<file path="src/rtl/sym_timing_pkg.sv">
`default_nettype none
// ============================================================================
// Module      : sym_timing_pkg
// Description : Shared types, defaults and half-period clamp for the
//               symbol timing generator.
// Revision    : 1.0 - initial release
// ============================================================================
package sym_timing_pkg;

    typedef enum logic {MODE_1BPS, MODE_2BPS} sym_mode_t;

    localparam int DEFAULT_CNT_W = 7;
    localparam int DEFAULT_HALF  = 64;

    // Zero would stall the divider; anything above the counter range would
    // never reach its terminal count.
    function automatic int unsigned clamp_half(input int unsigned req,
                                               input int unsigned max_half);
        if (req == 32'd0)
            return 32'd1;
        else if (req > max_half)
            return max_half;
        else
            return req;
    endfunction

endpackage
`default_nettype wire

</file>
<file path="src/rtl/sym_div_ctrl.sv">
`default_nettype none
// ============================================================================
// Module      : sym_div_ctrl
// Description : Pending/active register pair for the half-period and mode,
//               with busy flag; pending values commit on an apply pulse.
// Revision    : 1.0 - initial release
// ============================================================================
module sym_div_ctrl #(
    parameter int CNT_W        = sym_timing_pkg::DEFAULT_CNT_W,
    parameter int DEFAULT_HALF = sym_timing_pkg::DEFAULT_HALF
) (
    input  logic                        clk,
    input  logic                        rst,
    input  logic [CNT_W:0]              i_div_half,
    input  logic                        i_div_load,
    input  logic                        i_mode,
    input  logic                        i_apply,
    output logic                        o_div_busy,
    output logic [CNT_W:0]              o_half,
    output sym_timing_pkg::sym_mode_t   o_mode
);
    import sym_timing_pkg::*;

    localparam int          HW         = CNT_W + 1;
    localparam int unsigned C_MAX_HALF = 32'd1 << CNT_W;

    logic [HW-1:0] w_clamped;
    logic [HW-1:0] r_pend_half;
    sym_mode_t     r_pend_mode;
    logic          r_busy;
    logic [HW-1:0] r_half;
    sym_mode_t     r_mode;

    assign w_clamped = HW'(clamp_half(32'(i_div_half), C_MAX_HALF));

    // A load coinciding with an apply still commits the older pending pair;
    // the new request stays pending for the following symbol boundary.
    always_ff @(posedge clk) begin
        if (rst) begin
            r_pend_half <= HW'(DEFAULT_HALF);
            r_pend_mode <= MODE_1BPS;
            r_busy      <= 1'b0;
            r_half      <= HW'(DEFAULT_HALF);
            r_mode      <= MODE_1BPS;
        end else begin
            if (i_apply && r_busy) begin
                r_half <= r_pend_half;
                r_mode <= r_pend_mode;
            end
            if (i_div_load) begin
                r_pend_half <= w_clamped;
                r_pend_mode <= sym_mode_t'(i_mode);
                r_busy      <= 1'b1;
            end else if (i_apply) begin
                r_busy <= 1'b0;
            end
        end
    end

    assign o_div_busy = r_busy;
    assign o_half     = r_half;
    assign o_mode     = r_mode;

endmodule
`default_nettype wire

</file>
<file path="src/rtl/symbol_timing_gen.sv">
`default_nettype none
// ============================================================================
// Module      : symbol_timing_gen
// Description : Run-time programmable 50%-duty symbol clock with symbol,
//               half and bit strobes plus an in-symbol phase index.
// Revision    : 1.0 - initial release
// ============================================================================
module symbol_timing_gen #(
    parameter int CNT_W        = sym_timing_pkg::DEFAULT_CNT_W,
    parameter int DEFAULT_HALF = sym_timing_pkg::DEFAULT_HALF
) (
    input  logic             clk,
    input  logic             reset,
    input  logic             en,
    input  logic [CNT_W:0]   div_half,
    input  logic             div_load,
    input  logic             mode,
    output logic             div_busy,
    output logic [CNT_W-1:0] count,
    output logic [CNT_W:0]   phase,
    output logic             sym_clk,
    output logic             sym_strobe,
    output logic             half_strobe,
    output logic             bit_strobe,
    output logic             bit_idx
);
    import sym_timing_pkg::*;

    localparam int HW = CNT_W + 1;

    logic [CNT_W-1:0] r_count;
    logic [HW-1:0]    r_phase;
    logic             r_sym_clk;
    logic             r_sym_strobe;
    logic             r_half_strobe;
    logic             r_bit_strobe;
    logic             r_bit_idx;

    logic [HW-1:0]    w_half;
    sym_mode_t        w_mode;
    logic [HW-1:0]    w_half_m1;
    logic             w_wrap;
    logic             w_rise;
    logic             w_fall_bit;

    sym_div_ctrl #(
        .CNT_W        (CNT_W),
        .DEFAULT_HALF (DEFAULT_HALF)
    ) u_div_ctrl (
        .clk        (clk),
        .rst        (reset),
        .i_div_half (div_half),
        .i_div_load (div_load),
        .i_mode     (mode),
        .i_apply    (w_rise),
        .o_div_busy (div_busy),
        .o_half     (w_half),
        .o_mode     (w_mode)
    );

    assign w_half_m1  = w_half - HW'(1);
    assign w_wrap     = en && ({1'b0, r_count} == w_half_m1);
    assign w_rise     = w_wrap && !r_sym_clk;
    assign w_fall_bit = w_wrap && r_sym_clk && (w_mode == MODE_2BPS);

    // Strobes are registered alongside the toggle so they line up with the
    // first cycle of the new sym_clk level.
    always_ff @(posedge clk) begin
        if (reset) begin
            r_count       <= '0;
            r_phase       <= HW'(DEFAULT_HALF);
            r_sym_clk     <= 1'b0;
            r_sym_strobe  <= 1'b0;
            r_half_strobe <= 1'b0;
            r_bit_strobe  <= 1'b0;
            r_bit_idx     <= 1'b0;
        end else begin
            r_half_strobe <= w_wrap;
            r_sym_strobe  <= w_rise;
            r_bit_strobe  <= w_rise || w_fall_bit;
            if (en) begin
                if (w_wrap) begin
                    r_count   <= '0;
                    r_sym_clk <= ~r_sym_clk;
                end else begin
                    r_count <= r_count + CNT_W'(1);
                end
                if (w_rise) begin
                    r_phase   <= '0;
                    r_bit_idx <= 1'b0;
                end else begin
                    r_phase <= r_phase + HW'(1);
                end
                if (w_fall_bit)
                    r_bit_idx <= 1'b1;
            end
        end
    end

    assign count       = r_count;
    assign phase       = r_phase;
    assign sym_clk     = r_sym_clk;
    assign sym_strobe  = r_sym_strobe;
    assign half_strobe = r_half_strobe;
    assign bit_strobe  = r_bit_strobe;
    assign bit_idx     = r_bit_idx;

endmodule
`default_nettype wire

</file>
<file path="config.mk">
export PLATFORM = asap7
export DESIGN_NAME = symbol_timing_gen
export DESIGN_NICKNAME = d
export VERILOG_FILES = /design/src/rtl/sym_timing_pkg.sv /design/src/rtl/sym_div_ctrl.sv /design/src/rtl/symbol_timing_gen.sv
export SDC_FILE = /design/constraint.sdc
export NUM_CORES = 1
export LEC_CHECK = 0
export BUFFER_PORTS_ARGS = -buffer_cell BUFx3_ASAP7_75t_R
export CAP_MARGIN = 20
export CELL_PAD_IN_SITES_DETAIL_PLACEMENT = 0
export CELL_PAD_IN_SITES_GLOBAL_PLACEMENT = 1
export CORE_MARGIN = 1
export CORE_UTILIZATION = 50
export CORNER = TC
export CTS_BUF_LIST = BUFx8_ASAP7_75t_R
export DETAILED_ROUTE_END_ITERATION = 8
export HOLD_SLACK_MARGIN = 10.0
export PLACE_DENSITY_LB_ADDON = 0.1
export SLEW_MARGIN = 20
export SYNTH_ARGS = -nofsm -noshare
export SYNTH_HDL_FRONTEND = slang
export SYNTH_SLANG_ARGS = --single-unit
</file>
<file path="constraint.sdc">
# times in ps, capacitances in fF
create_clock -name clk -period 530 [get_ports clk]
set_input_delay 106 -clock clk [delete_from_list [all_inputs] [get_ports clk]]
set_output_delay 106 -clock clk [all_outputs]
set_load 3 [all_outputs]
</file>
; ---- After elaboration in Yosys (flattened, before gate mapping)
; Index checks and enable logic that the tools add are counted.
[totals]
regBits = 39
in_bits = 13
output_inout_bits = 21
elab_cells = 37
[classes]
addsub = 3
magnitude_cmp = 1
n_eq_ne = 1
mux = 7
bitwise = 1
n_reduce_logical = 12
[op_table]
columns = operator, count
row1 = $mux 8, 3
row2 = $add 8x1->8 const B, 1
row3 = $eq 7x8->1, 1
row4 = $gt 8x8->1 const B, 1
row5 = $logic_not 8->1, 1
row6 = $sub 8x1->8 const B, 1
row7 = $add 7x1->7 const B, 1
row8 = $mux 7, 1
row9 = $logic_and 1x1->1, 5
row10 = $reduce_and 2->1, 2
row11 = $reduce_bool 2->1, 2
row12 = $mux 1, 3
row13 = $logic_not 1->1, 1
row14 = $logic_or 1x1->1, 1
row15 = $not 1->1, 1

; ---- Longest topological paths before layout
; Gate-level depths: netlist of run 1.
[depth]
depth_word = 7
ltp_mapped = 9
mapped_depth_nobuf = 6

; ---- Modules after synthesis
; A second synthesis of run 1 with hierarchy kept.
[hier_totals]
cells_unflattened = 219
hier_area_um2 = 27.644
[modules_own_cells]
columns = mod, instances, cells_each, area_per_inst_um2, seq_area_each_um2
row1 = symbol_timing_gen, 1, 124, 15.688, 5.832
row2 = sym_div_ctrl, 1, 95, 11.956, 5.540

; ---- Least setup slack after synthesis of run 1
; No wires, ideal clock.
[synth_timing]
path_type = reg2reg
start = register u_div_ctrl.r_half[3], in the netlist u_div_ctrl.o_half[3]
end = register u_div_ctrl.r_half[5], in the netlist u_div_ctrl.o_half[5]
setup_ps = 21.6
arrival_ps = 307.7
required_ps = 508.4
setup_slack_ps = 200.8
path_stages_with_launch = 9
path_buffers = 2
period_less_slack_ps = 329.2
cell_sequence = DFFHQNx1 -> AND5x2 -> AOI211x1 -> OR3x1 -> OR4x1 -> BUFx6f -> BUFx12f -> OR3x1 -> AOI21x1
[synth_between]
elab_chain_len = 5
[synth_lines]
columns = element, line
row1 = start: declaration, sym_div_ctrl.sv:31  ; logic [HW-1:0] r_half;
row2 = start signal: assignment, sym_div_ctrl.sv:43  ; r_half <= HW'(DEFAULT_HALF);
row3 = start signal: assignment, sym_div_ctrl.sv:47  ; r_half <= r_pend_half;
row4 = $sub 8x1->8, symbol_timing_gen.sv:61  ; assign w_half_m1 = w_half - HW'(1);
row5 = $eq 7x8->1, symbol_timing_gen.sv:62  ; assign w_wrap = en && ({1'b0, r_count} == w_half_m1);
row6 = $logic_and 1x1->1, symbol_timing_gen.sv:62
row7 = $logic_and 1x1->1, symbol_timing_gen.sv:63  ; assign w_rise = w_wrap && !r_sym_clk;
row8 = $logic_and 1x1->1, sym_div_ctrl.sv:46  ; if (i_apply && r_busy) begin
; No other way between the ends.
; A chain may end at the register's enable or synchronous reset.

; ---- Worst setup path in the final report of run 1
[layout_timing]
start = register u_div_ctrl.r_half[3], in the netlist u_div_ctrl.o_half[3]
end = register r_bit_strobe, in the netlist bit_strobe
[layout_between]
elab_chain_len = 6
elab_cells_between_ends = 7
cone_classes = add/sub: 1 / eq/ne: 1 / reduce/logical: 5
[layout_lines]
columns = element, line
row1 = $sub 8x1->8 (*), symbol_timing_gen.sv:61
row2 = $eq 7x8->1 (*), symbol_timing_gen.sv:62
row3 = $logic_and 1x1->1 (*), symbol_timing_gen.sv:62
row4 = $logic_and 1x1->1 (2 in a row), symbol_timing_gen.sv:64  ; assign w_fall_bit = w_wrap && r_sym_clk && (w_mode == MODE_2BPS);
row5 = $logic_or 1x1->1 (*), symbol_timing_gen.sv:80  ; r_bit_strobe <= w_rise || w_fall_bit;
row6 = end signal: assignment, symbol_timing_gen.sv:80
row7 = end: declaration, symbol_timing_gen.sv:36  ; logic r_bit_strobe;
; Mark *: on every way between the ends. The rest lies on a longest branch, timed or not.

==> impl_results.md, run 1 <==
* Outcome: completed
* Die span in x at 9.59 um
* Chip height at 9.59 um
* Core Region at 54.7 um2
* Clk buf depth at 2
* Site Rows at 27
* Routed M4 length at 35 um
* P_leak at 31.9 nW
* Die ar. at 91.9 um2
* Max-cap viol count at 0
* DRT antenna net count at 0
* Worst-Margin Slew at 206 ps
* Hold Vio Cnt, Final at 0
* WL final at 407 um
* Final net count at 262
* Port Buffers at 33
* Core Util, Final at 60.9%
* Root Buffer: BUFx8
* # hold bufs at CTS at 0
* Power Internal at 0.137 mW
* Part of the power in registers at 52.1%
* Synth Flop Type: DFFHQNx1
* Synth-to-Final Area Change at 15.9%
* Largest net degree at the start of global routing at 26
* Fill cells at 310
* Top cells by area, synth: DFFHQNx1 (40%), OR3x1 (6.1%), OAI21x1 (6.1%)
* Via Count at 1759
* CTS tree: built
* Max IR drop VDD at 0.00118 V
* Post-Syn Instances at 218
* RSZ-0062 raised after global routing: false
* Routed wl M3 at 180 um
* Worst Hold Class: reg -> reg
* # IOs at 34
* Num CTS Buffers at 5
* Register area share after synthesis at 39.5%
* CP startpoint kind: flop
* All-Layer GR Usage at 5.97%
* Diodes inserted at 0
* Vias in the first global route at 1691
* FF+latch area at 11.4 um2
* Gate power share at 8.0%
* Mean post-synth cell area at 0.132 um2
* Starting Density at 52.6%
* Worst Skew at 2.57 ps
* Cell variety after synth at 31
* Synth Cell Area at 28.8 um2
* Tcrit/Tclk final at 70.3%
* Slew HR at 35.5%
* TritonRoute pass-1 iters at 4
* # Post-CTS Setup Buffers at 0
* Max-slew violation count at 0
* CP Class: reg -> reg
* Yosys warnings at 1
* Placer Congestion at 0.527
* DR WL/cell at 1.34 um
* Setup TNS Final at 0 ps
* Area of the multi-input gates at 14.6 um2
* Global-route wire length before repair at 708 um
* CTS clk-pin slew, worst paths at 17 ps
* Post_cts resized at 0
* Share of cells above drive strength 1 at 33.2%
* Dpl hpwl at 318 um
* Routed M2 length at 178 um
* Syn_nets at 231
* Clk pwr share at 39.9%
* Top Layer Used: M5
* DRT iter0 DRCs at 58
* Share of the synthesized area in the top cell type at 39.5%
* PwrDens at 5260 mW/mm2
* Min Clock Period, post-route at 373 ps
* Commonest cells post-synth: DFFHQNx1 (39), INVx1 (39), OR3x1 (20)
* H-tree depth at 2
* Psw at 0.0384 mW
* Largest area contributor in the netlist: DFFHQNx1
* WP data arrival at 416 ps
* Total gr overflow at 0
* DRC viols at 0
* Worst skew pair latency at 48 ps
* Switch share at 21.9%
* Required time worst endpoint at 573 ps
* Fmax at 2.68 GHz
* Post-DR vias/cell at 5.79
* Worst setup EP type: flop
* Worst-path maximum fanout at 25
* Final setup fails at 0
* FF+latch count, synth at 39
* Ys async rst share at 0%
* CTS sink cnt at 39
-- state kept, by name, indices dropped and copies added (netlist names) --
| name | count |
|---|---|
| u_div_ctrl.o_div_busy | 1 |
| bit_idx | 1 |
| u_div_ctrl.r_pend_half | 8 |
| sym_strobe | 1 |
| u_div_ctrl.o_mode | 1 |
| u_div_ctrl.o_half | 8 |
| count | 7 |
| sym_clk | 1 |
| phase | 8 |
| u_div_ctrl.r_pend_mode | 1 |
| bit_strobe | 1 |
| half_strobe | 1 |
-- metal layers --
metal  vias up  GRT usage (%)
M1         780              -
M2         902           13.9
M3          60           10.6
M4          17           2.78
M5           0           2.05
M6           0              0
M7           -              0
-- power by group through the flow --
stage	registers [mW]	logic, mW	clock network [mW]
2_1_floorplan	0.0940	0.00978	0
3_3_place_gp	0.0942	0.0141	0
3_5_place_dp	0.0942	0.0141	0
4_1_cts	0.0914	0.0142	0.0711
5_1_grt	0.0913	0.0148	0.0737
6_report	0.0913	0.0140	0.0699
-- stage by stage --
step | instances | setup slack, ps | area (um2) | total power [mW] | hold WS (ps)
after floorplan | 218 | 201 | 28.8 | 0.104 | 57.1
after global placement | 296 | 156 | 32.2 | 0.108 | 59.4
after detailed placement | 296 | 152 | 32.2 | 0.108 | 59.6
after CTS | 304 | 154 | 33.3 | 0.177 | 60.7
after global routing | 304 | 138 | 33.3 | 0.180 | 62.6
final | 304 | 157 | 33.3 | 0.175 | 60.0
-- cell families after synthesis --
logic type,count (synthesis),share of synthesized area [%]
AOI/OAI and AO/OA,50,20.9
xor gates and xnor gates,14,7.91
and+or+nand+nor,66,21.8
DFF,39,39.5
buffers and inverters,49,9.83
-- critical path: stages, from the launching register on --
cell	delay (ps)
DFFHQNx1	73
AND5x2	57
AOI21x1	13
OA21x2	28
OAI21x1	94
NOR2x1	47
OA211x2	52
-- layout make-up --
class,count,share of cell area (%)
clock inverter,2,0.394
timing repair buffer,33,8.66
tap,54,4.72
inverter,40,5.29
sequential,39,34.1
clock buffer,6,3.15
multi-input combinational,130,43.7
-- layout by cell type, fill, tap and decap left out, types with 4 or more instances in the layout --
| cell type | instances |
|---|---|
| INVx1 | 39 |
| DFFHQNx1 | 39 |
| BUFx3 | 33 |
| OR3x1 | 20 |
| OAI21x1 | 15 |
| AND3x1 | 13 |
| AND2x2 | 11 |
| AOI21x1 | 9 |
| OA21x2 | 9 |
| XNOR2x2 | 9 |
| NAND2x1 | 6 |
| BUFx8 | 6 |
| AO22x1 | 5 |
| NOR2x1 | 4 |
-- worst paths after layout --
path | cells past startpoint | slack [ps] | start | end
max reg2reg | 6 | 157 | u_div_ctrl.o_half[3] | bit_strobe
min reg2reg | 1 | 60 | bit_idx | bit_idx
min | 1 | 60 | bit_idx | bit_idx
max | 6 | 157 | u_div_ctrl.o_half[3] | bit_strobe
Power figures use the tool's default switching activity.
==> run 2: changes to the inputs <==
- CORE_UTILIZATION: 50 -> 42
- clock period: 530 -> 300 ps (I/O delays scaled with it)
==> run 2 against run 1 <==
The flow now finishes with violations (setup timing). Clock power grew 57%. Sequential cell count is the same. Clock skew is essentially flat. Fmax grew 21%. Critical endpoint is now u_div_ctrl.o_half[7].
==> impl_results.md, run 2 (same netlist as run 1, synthesis figures left out) <==
* Outcome: finished with violations
* Failing checks: setup timing
* Placer Congestion at 0.520 (-1.3%)
* Critical-path cell list: AND5x2 > AOI211x1 > OR3x1 > OR4x1 > BUFx6f > OR3x1 > AOI21x1
* Worst skew pair latency at 48 ps (about the same)
* Total gr overflow at 0 (unchanged)
* Slew HR at 80.2% (+45 points)
* WL final at 453 um (+11%)
* Max-slew violation count at 0 (unchanged)
* Starting Density at 43.3% (-9.3 points)
* DRC viols at 0 (unchanged)
* Post-Place Worst Slack at -17.0 ps (-169 ps)
* Final WS setup at -7.16 ps (-164 ps)
* WP data arrival at 341 ps (-75 ps)
* Setup TNS Final at -51.3 ps (-51.3 ps)
* Share of cells above drive strength 1 at 39.7% (+6.5 points)
* TritonRoute pass-1 iters at 4 (unchanged)
* Gate power share at 8.8% (+0.8 points)
* Hold Vio Cnt, Final at 0 (unchanged)
* Root Buffer: BUFx8
* Chip height at 10.3 um (+7.2%)
* All-Layer GR Usage at 5.44% (-0.53 points)
* Commonest non-fill, non-tap cell in the layout: BUFx3
* Part of the power in registers at 54.3% (+2.2 points)
* # IOs at 34 (unchanged)
* CP startpoint kind: flop
* Site Rows at 30 (+11%)
* Placed insts at 323 (+9.1%)
* Max IR drop VDD at 0.00253 V (+110%)
* Worst-path maximum fanout at 15 (-40%)
* Final hold slack at 36.2 ps (-23.8 ps)
* Post-DR vias/cell at 5.71 (-1.3%)
* Switch share at 22.1% (+0.20 points)
* Clk buf depth at 2 (unchanged)
* Final setup fails at 9 (+9)
* Die span in x at 10.3 um (+7.2%)
* Largest net degree at the start of global routing at 16 (-38%)
* Min Clock Period, post-route at 307 ps (-65.7 ps)
* Final net count at 289 (+10%)
* CTS tree: built
* Clk pwr share at 36.9% (-3.0 points)
* Slowest stage cell, crit path: DFFHQNx1
* CTS clk-pin slew, worst paths at 16 ps (about the same)
* Via Count at 1924 (+9.4%)
* Core Util, Final at 54.2% (-6.7 points)
* Cell family with most CP delay: simple AND/OR/NAND/NOR gates
* Diodes inserted at 0 (unchanged)
* CTS sink cnt at 39 (unchanged)
* Dpl hpwl at 352 um (+11%)
* H-tree depth at 2 (unchanged)
* Tcrit/Tclk final at 102% (+32 points)
* Bufs and invs on worst path at 1 (+1)
* RSZ-0062 raised after global routing: true
* Most used cell, CP: OR3x1
* Worst setup EP type: flop
* Psw at 0.0657 mW (+71%)
* Max-cap viol count at 0 (unchanged)
* PwrDens at 8250 mW/mm2 (+57%)
* Fmax at 3.26 GHz (+21%)
* Required time worst endpoint at 334 ps (-239 ps)
* Global-route wire length before repair at 771 um (+8.9%)
* Largest stage delay on the critical path at 67 ps (-27 ps)
* DRT antenna net count at 0 (unchanged)
* Num CTS Buffers at 5 (unchanged)
* Worst Hold Class: in -> reg
* Core Region at 66.5 um2 (+22%)
* Power Internal at 0.231 mW (+69%)
* CP Class: reg -> reg
* Die ar. at 106 um2 (+15%)
* Vias in the first global route at 1833 (+8.4%)
* Final non-filler cell total at 337 (+11%)
* Worst Skew at 2.53 ps (-0.0371 ps)
* Synth-to-Final Area Change at 25.2%
* Port Buffers at 33 (unchanged)
* DRT iter0 DRCs at 39 (-33%)
* DR WL/cell at 1.34 um (+0.40%)
* Worst-Margin Slew at 63.5 ps (-143 ps)
* Most frequent cells in the layout: BUFx3 (57), INVx1 (41), DFFHQNx1 (38)
* P_leak at 38.0 nW (+19%)
run 2: cell count changes in the layout (fill, tap and decap cells not counted):
cell,delta
BUFx3,+24
BUFx6f,+3
INVx1,+2
AND2x2,-1
AND2x4,+1
BUFx8,-1
DFFHQNx1,-1
DFFHQNx2,+1
INVx3,-1
NOR2x1,-1
NOR2x2,+1
run 2: worst paths after layout:
| path | start | end | slack (ps) | cells after the start |
|---|---|---|---|---|
| max reg2reg | u_div_ctrl.o_half[0] | u_div_ctrl.o_half[7] | -7 | 7 |
| min reg2reg | bit_idx | bit_idx | 59 | 1 |
| min | div_half[6] | u_div_ctrl.r_pend_half[6] | 36 | 2 |
| max | u_div_ctrl.o_half[0] | u_div_ctrl.o_half[7] | -7 | 7 |
run 2: cell type report:
type	instances	area, um2
Clock buffer	5	0.875
Multi-Input combinational cell	130	14.7
Inverter	40	1.76
Tap cell	60	1.75
Clock inverter	3	0.146
Fill cell	384	30.5
Timing Repair Buffer	60	5.42
Sequential cell	39	11.4
run 2: timing repair:
action | CTS | global route
pin swaps | 3 | 16
gates resized for setup | 4 | 2
setup endpoints to repair | 9 | 29
hold buffers | 0 | 0
setup buffers | 3 | 3
run 2: metal layers:
metal  GRT usage (%)  wire, um  vias up
M1                 -         -      832
M2              13.2       212     1017
M3              9.80       207       58
M4              2.17        22       17
M5              1.48        11        0
M6                 0         0        0
M7                 0         0        -
run 2: through the flow:
| step | total power, mW | instance area, um2 |
|---|---|---|
| 3_5_place_dp | 0.192 | 34.3 |
| 5_1_grt | 0.307 | 36.0 |
| 6_report | 0.297 | 36.0 |
| 3_3_place_gp | 0.192 | 34.3 |
| 4_1_cts | 0.300 | 35.7 |
| 2_1_floorplan | 0.183 | 28.8 |
run 2: power groups by stage:
stage	Clock, mW	Combinational, mW	Sequential, mW
final	0.110	0.0260	0.161
after global routing	0.118	0.0273	0.161
after CTS	0.112	0.0262	0.161
after detailed placement	0	0.0261	0.166
after global placement	0	0.0260	0.166
after floorplan	0	0.0173	0.166
==> run 3: changes to the inputs <==
- RECOVER_POWER: not set -> 50
==> run 3 against run 2 <==
The run still ends with setup timing unresolved. Non-clock buffer count unchanged. Count of clock-buffer cells in the layout unchanged. Register-to-register slack about the same. Final cell count unchanged. First-iteration DRC count down 10%. Wire length unchanged. Clock power about the same. Clock skew about the same. Highest routed layer unchanged.
==> impl_results.md, run 3 (same netlist as run 1, synthesis figures left out) <==
* Worst-Margin Slew at 63.4 ps (-0.0946 ps)
* Max IR drop VDD at 0.00252 V (about the same)
* Vias in the first global route at 1833 (unchanged)
* H-tree depth at 2 (unchanged)
* DRC viols at 0 (unchanged)
* Via Count at 1925 (+0.052%)
* Die span in x at 10.3 um (unchanged)
* CTS sink cnt at 39 (unchanged)
* CTS clk-pin slew, worst paths at 16 ps (about the same)
* Global-route wire length before repair at 771 um (unchanged)
* Synth-to-Final Area Change at 24.8%
* Largest net degree at the start of global routing at 16 (unchanged)
* DR WL/cell at 1.34 um (unchanged)
* # hold bufs at CTS at 0 (unchanged)
* Area of placed instances at 34.3 um2 (unchanged)
* Die ar. at 106 um2 (unchanged)
* FF+latch area at 11.4 um2 (unchanged)
* P_leak at 37.6 nW (-1.1%)
* CP Class: reg -> reg
* Final net count at 289 (unchanged)
* Total power at 0.297 mW (-0.15%)
* Failing checks: setup timing
* Routed M4 length at 23 um (+4.5%)
* Setup TNS Final at -52.1 ps (-0.775 ps)
* Placed insts at 323 (unchanged)
* Root Buffer: BUFx8
* Diodes inserted at 0 (unchanged)
* Fmax at 3.25 GHz (about the same)
* Final hold slack at 36.2 ps (-0.0105 ps)
* Placer Congestion at 0.520 (unchanged)
* Post-DR vias/cell at 5.71 (about the same)
* Final non-filler cell total at 337 (unchanged)
* DRT iter0 DRCs at 35 (-10%)
* Max-cap viol count at 0 (unchanged)
* CTS tree: built
* Required time worst endpoint at 334 ps (about the same)
* Max-slew violation count at 0 (unchanged)
* RSZ-0062 raised after global routing: true
* Most frequent cells in the layout: BUFx3 (49), INVx1 (41), DFFHQNx1 (38)
* Total gr overflow at 0 (unchanged)
* Worst Hold Class: in -> reg
* Dpl hpwl at 352 um (unchanged)
* Outcome: finished with violations
* Area of the multi-input gates at 14.7 um2 (unchanged)
* Clk buf depth at 2 (unchanged)
* WL final at 453 um (unchanged)
* Core Region at 66.5 um2 (unchanged)
* All-Layer GR Usage at 5.44% (unchanged)
* Post-Place Worst Slack at -17.0 ps (unchanged)
* Routed wl M3 at 207 um (unchanged)
* Core Util, Final at 54.0% (-0.18 points)
* Min Clock Period, post-route at 307 ps (+0.101 ps)
* DRT antenna net count at 0 (unchanged)
* Port Buffers at 33 (unchanged)
* # IOs at 34 (unchanged)
* Starting Density at 43.3% (unchanged)
* TritonRoute pass-1 iters at 4 (unchanged)
* CP startpoint kind: flop
* Post-route cell area at 35.9 um2 (-0.32%)
* Routed M2 length at 211 um (-0.47%)
* Slew HR at 80.2% (about the same)
* Chip height at 10.3 um (unchanged)
* Worst skew pair latency at 48 ps (about the same)
* Num CTS Buffers at 5 (unchanged)
* Worst-path maximum fanout at 15 (unchanged)
* Worst Skew at 2.50 ps (-0.0325 ps)
* Tcrit/Tclk final at 102% (about the same)
* Commonest non-fill, non-tap cell in the layout: BUFx3
* Site Rows at 30 (unchanged)
* Hold Vio Cnt, Final at 0 (unchanged)
* Final setup fails at 9 (unchanged)
* Final WS setup at -7.26 ps (-0.101 ps)
* Share of cells above drive strength 1 at 39.7% (unchanged)
* WP data arrival at 341 ps (about the same)
* PwrDens at 8260 mW/mm2 (+0.17%)
* Fill cells at 384 (unchanged)
* Worst setup EP type: flop
[run 3: changes by cell type in the layout (fill, tap and decap cells not counted)]
cell,delta
BUFx3,-8
BUFx2,+8
[run 3: per-layer routing]
metal	track usage [%]	share of wire (%)	vias to the layer above
M2	13.2	47	1016
M1	-	-	832
M4	2.17	5.1	17
M5	1.48	2.4	0
M7	0	0	-
M3	9.80	46	60
M6	0	0	0
[run 3: final cells by class]
type	count	share of cell area [%]
Clock buffer	5	2.44
Clock inverter	3	0.406
Inverter	40	4.91
Multi-Input combinational cell	130	40.9
Sequential cell	39	31.7
Tap cell	60	4.87
Timing Repair Buffer	60	14.8
[run 3: power breakdown]
group          leakage, nW  total [mW]  switching, mW  internal, mW
clock                 1.30       0.110         0.0508        0.0588
sequential            8.65       0.161        0.00264         0.159
combinational         27.6      0.0256         0.0121        0.0134
[run 3: final timing paths]
kind,start,to,cells after the start,slack (ps)
worst max-delay path,u_div_ctrl.o_half[0],u_div_ctrl.o_half[7],7,-7
worst min-delay path,div_half[6],u_div_ctrl.r_pend_half[6],2,36
worst max register to register,u_div_ctrl.o_half[0],u_div_ctrl.o_half[7],7,-7
worst min register to register,bit_idx,bit_idx,1,59
[run 3: repair_timing]
item                       in CTS  in global routing
setup endpoints to repair       9                 29
gates resized for setup         4                  2
setup buffers                   3                  3
pin swaps                       3                 16
[run 3: critical path: stages (launching register included)]
cell,delay (ps)
DFFHQNx1,67
AND5x2,54
AOI211x1,19
OR3x1,38
OR4x1,43
BUFx6f,25
OR3x1,33
AOI21x1,12
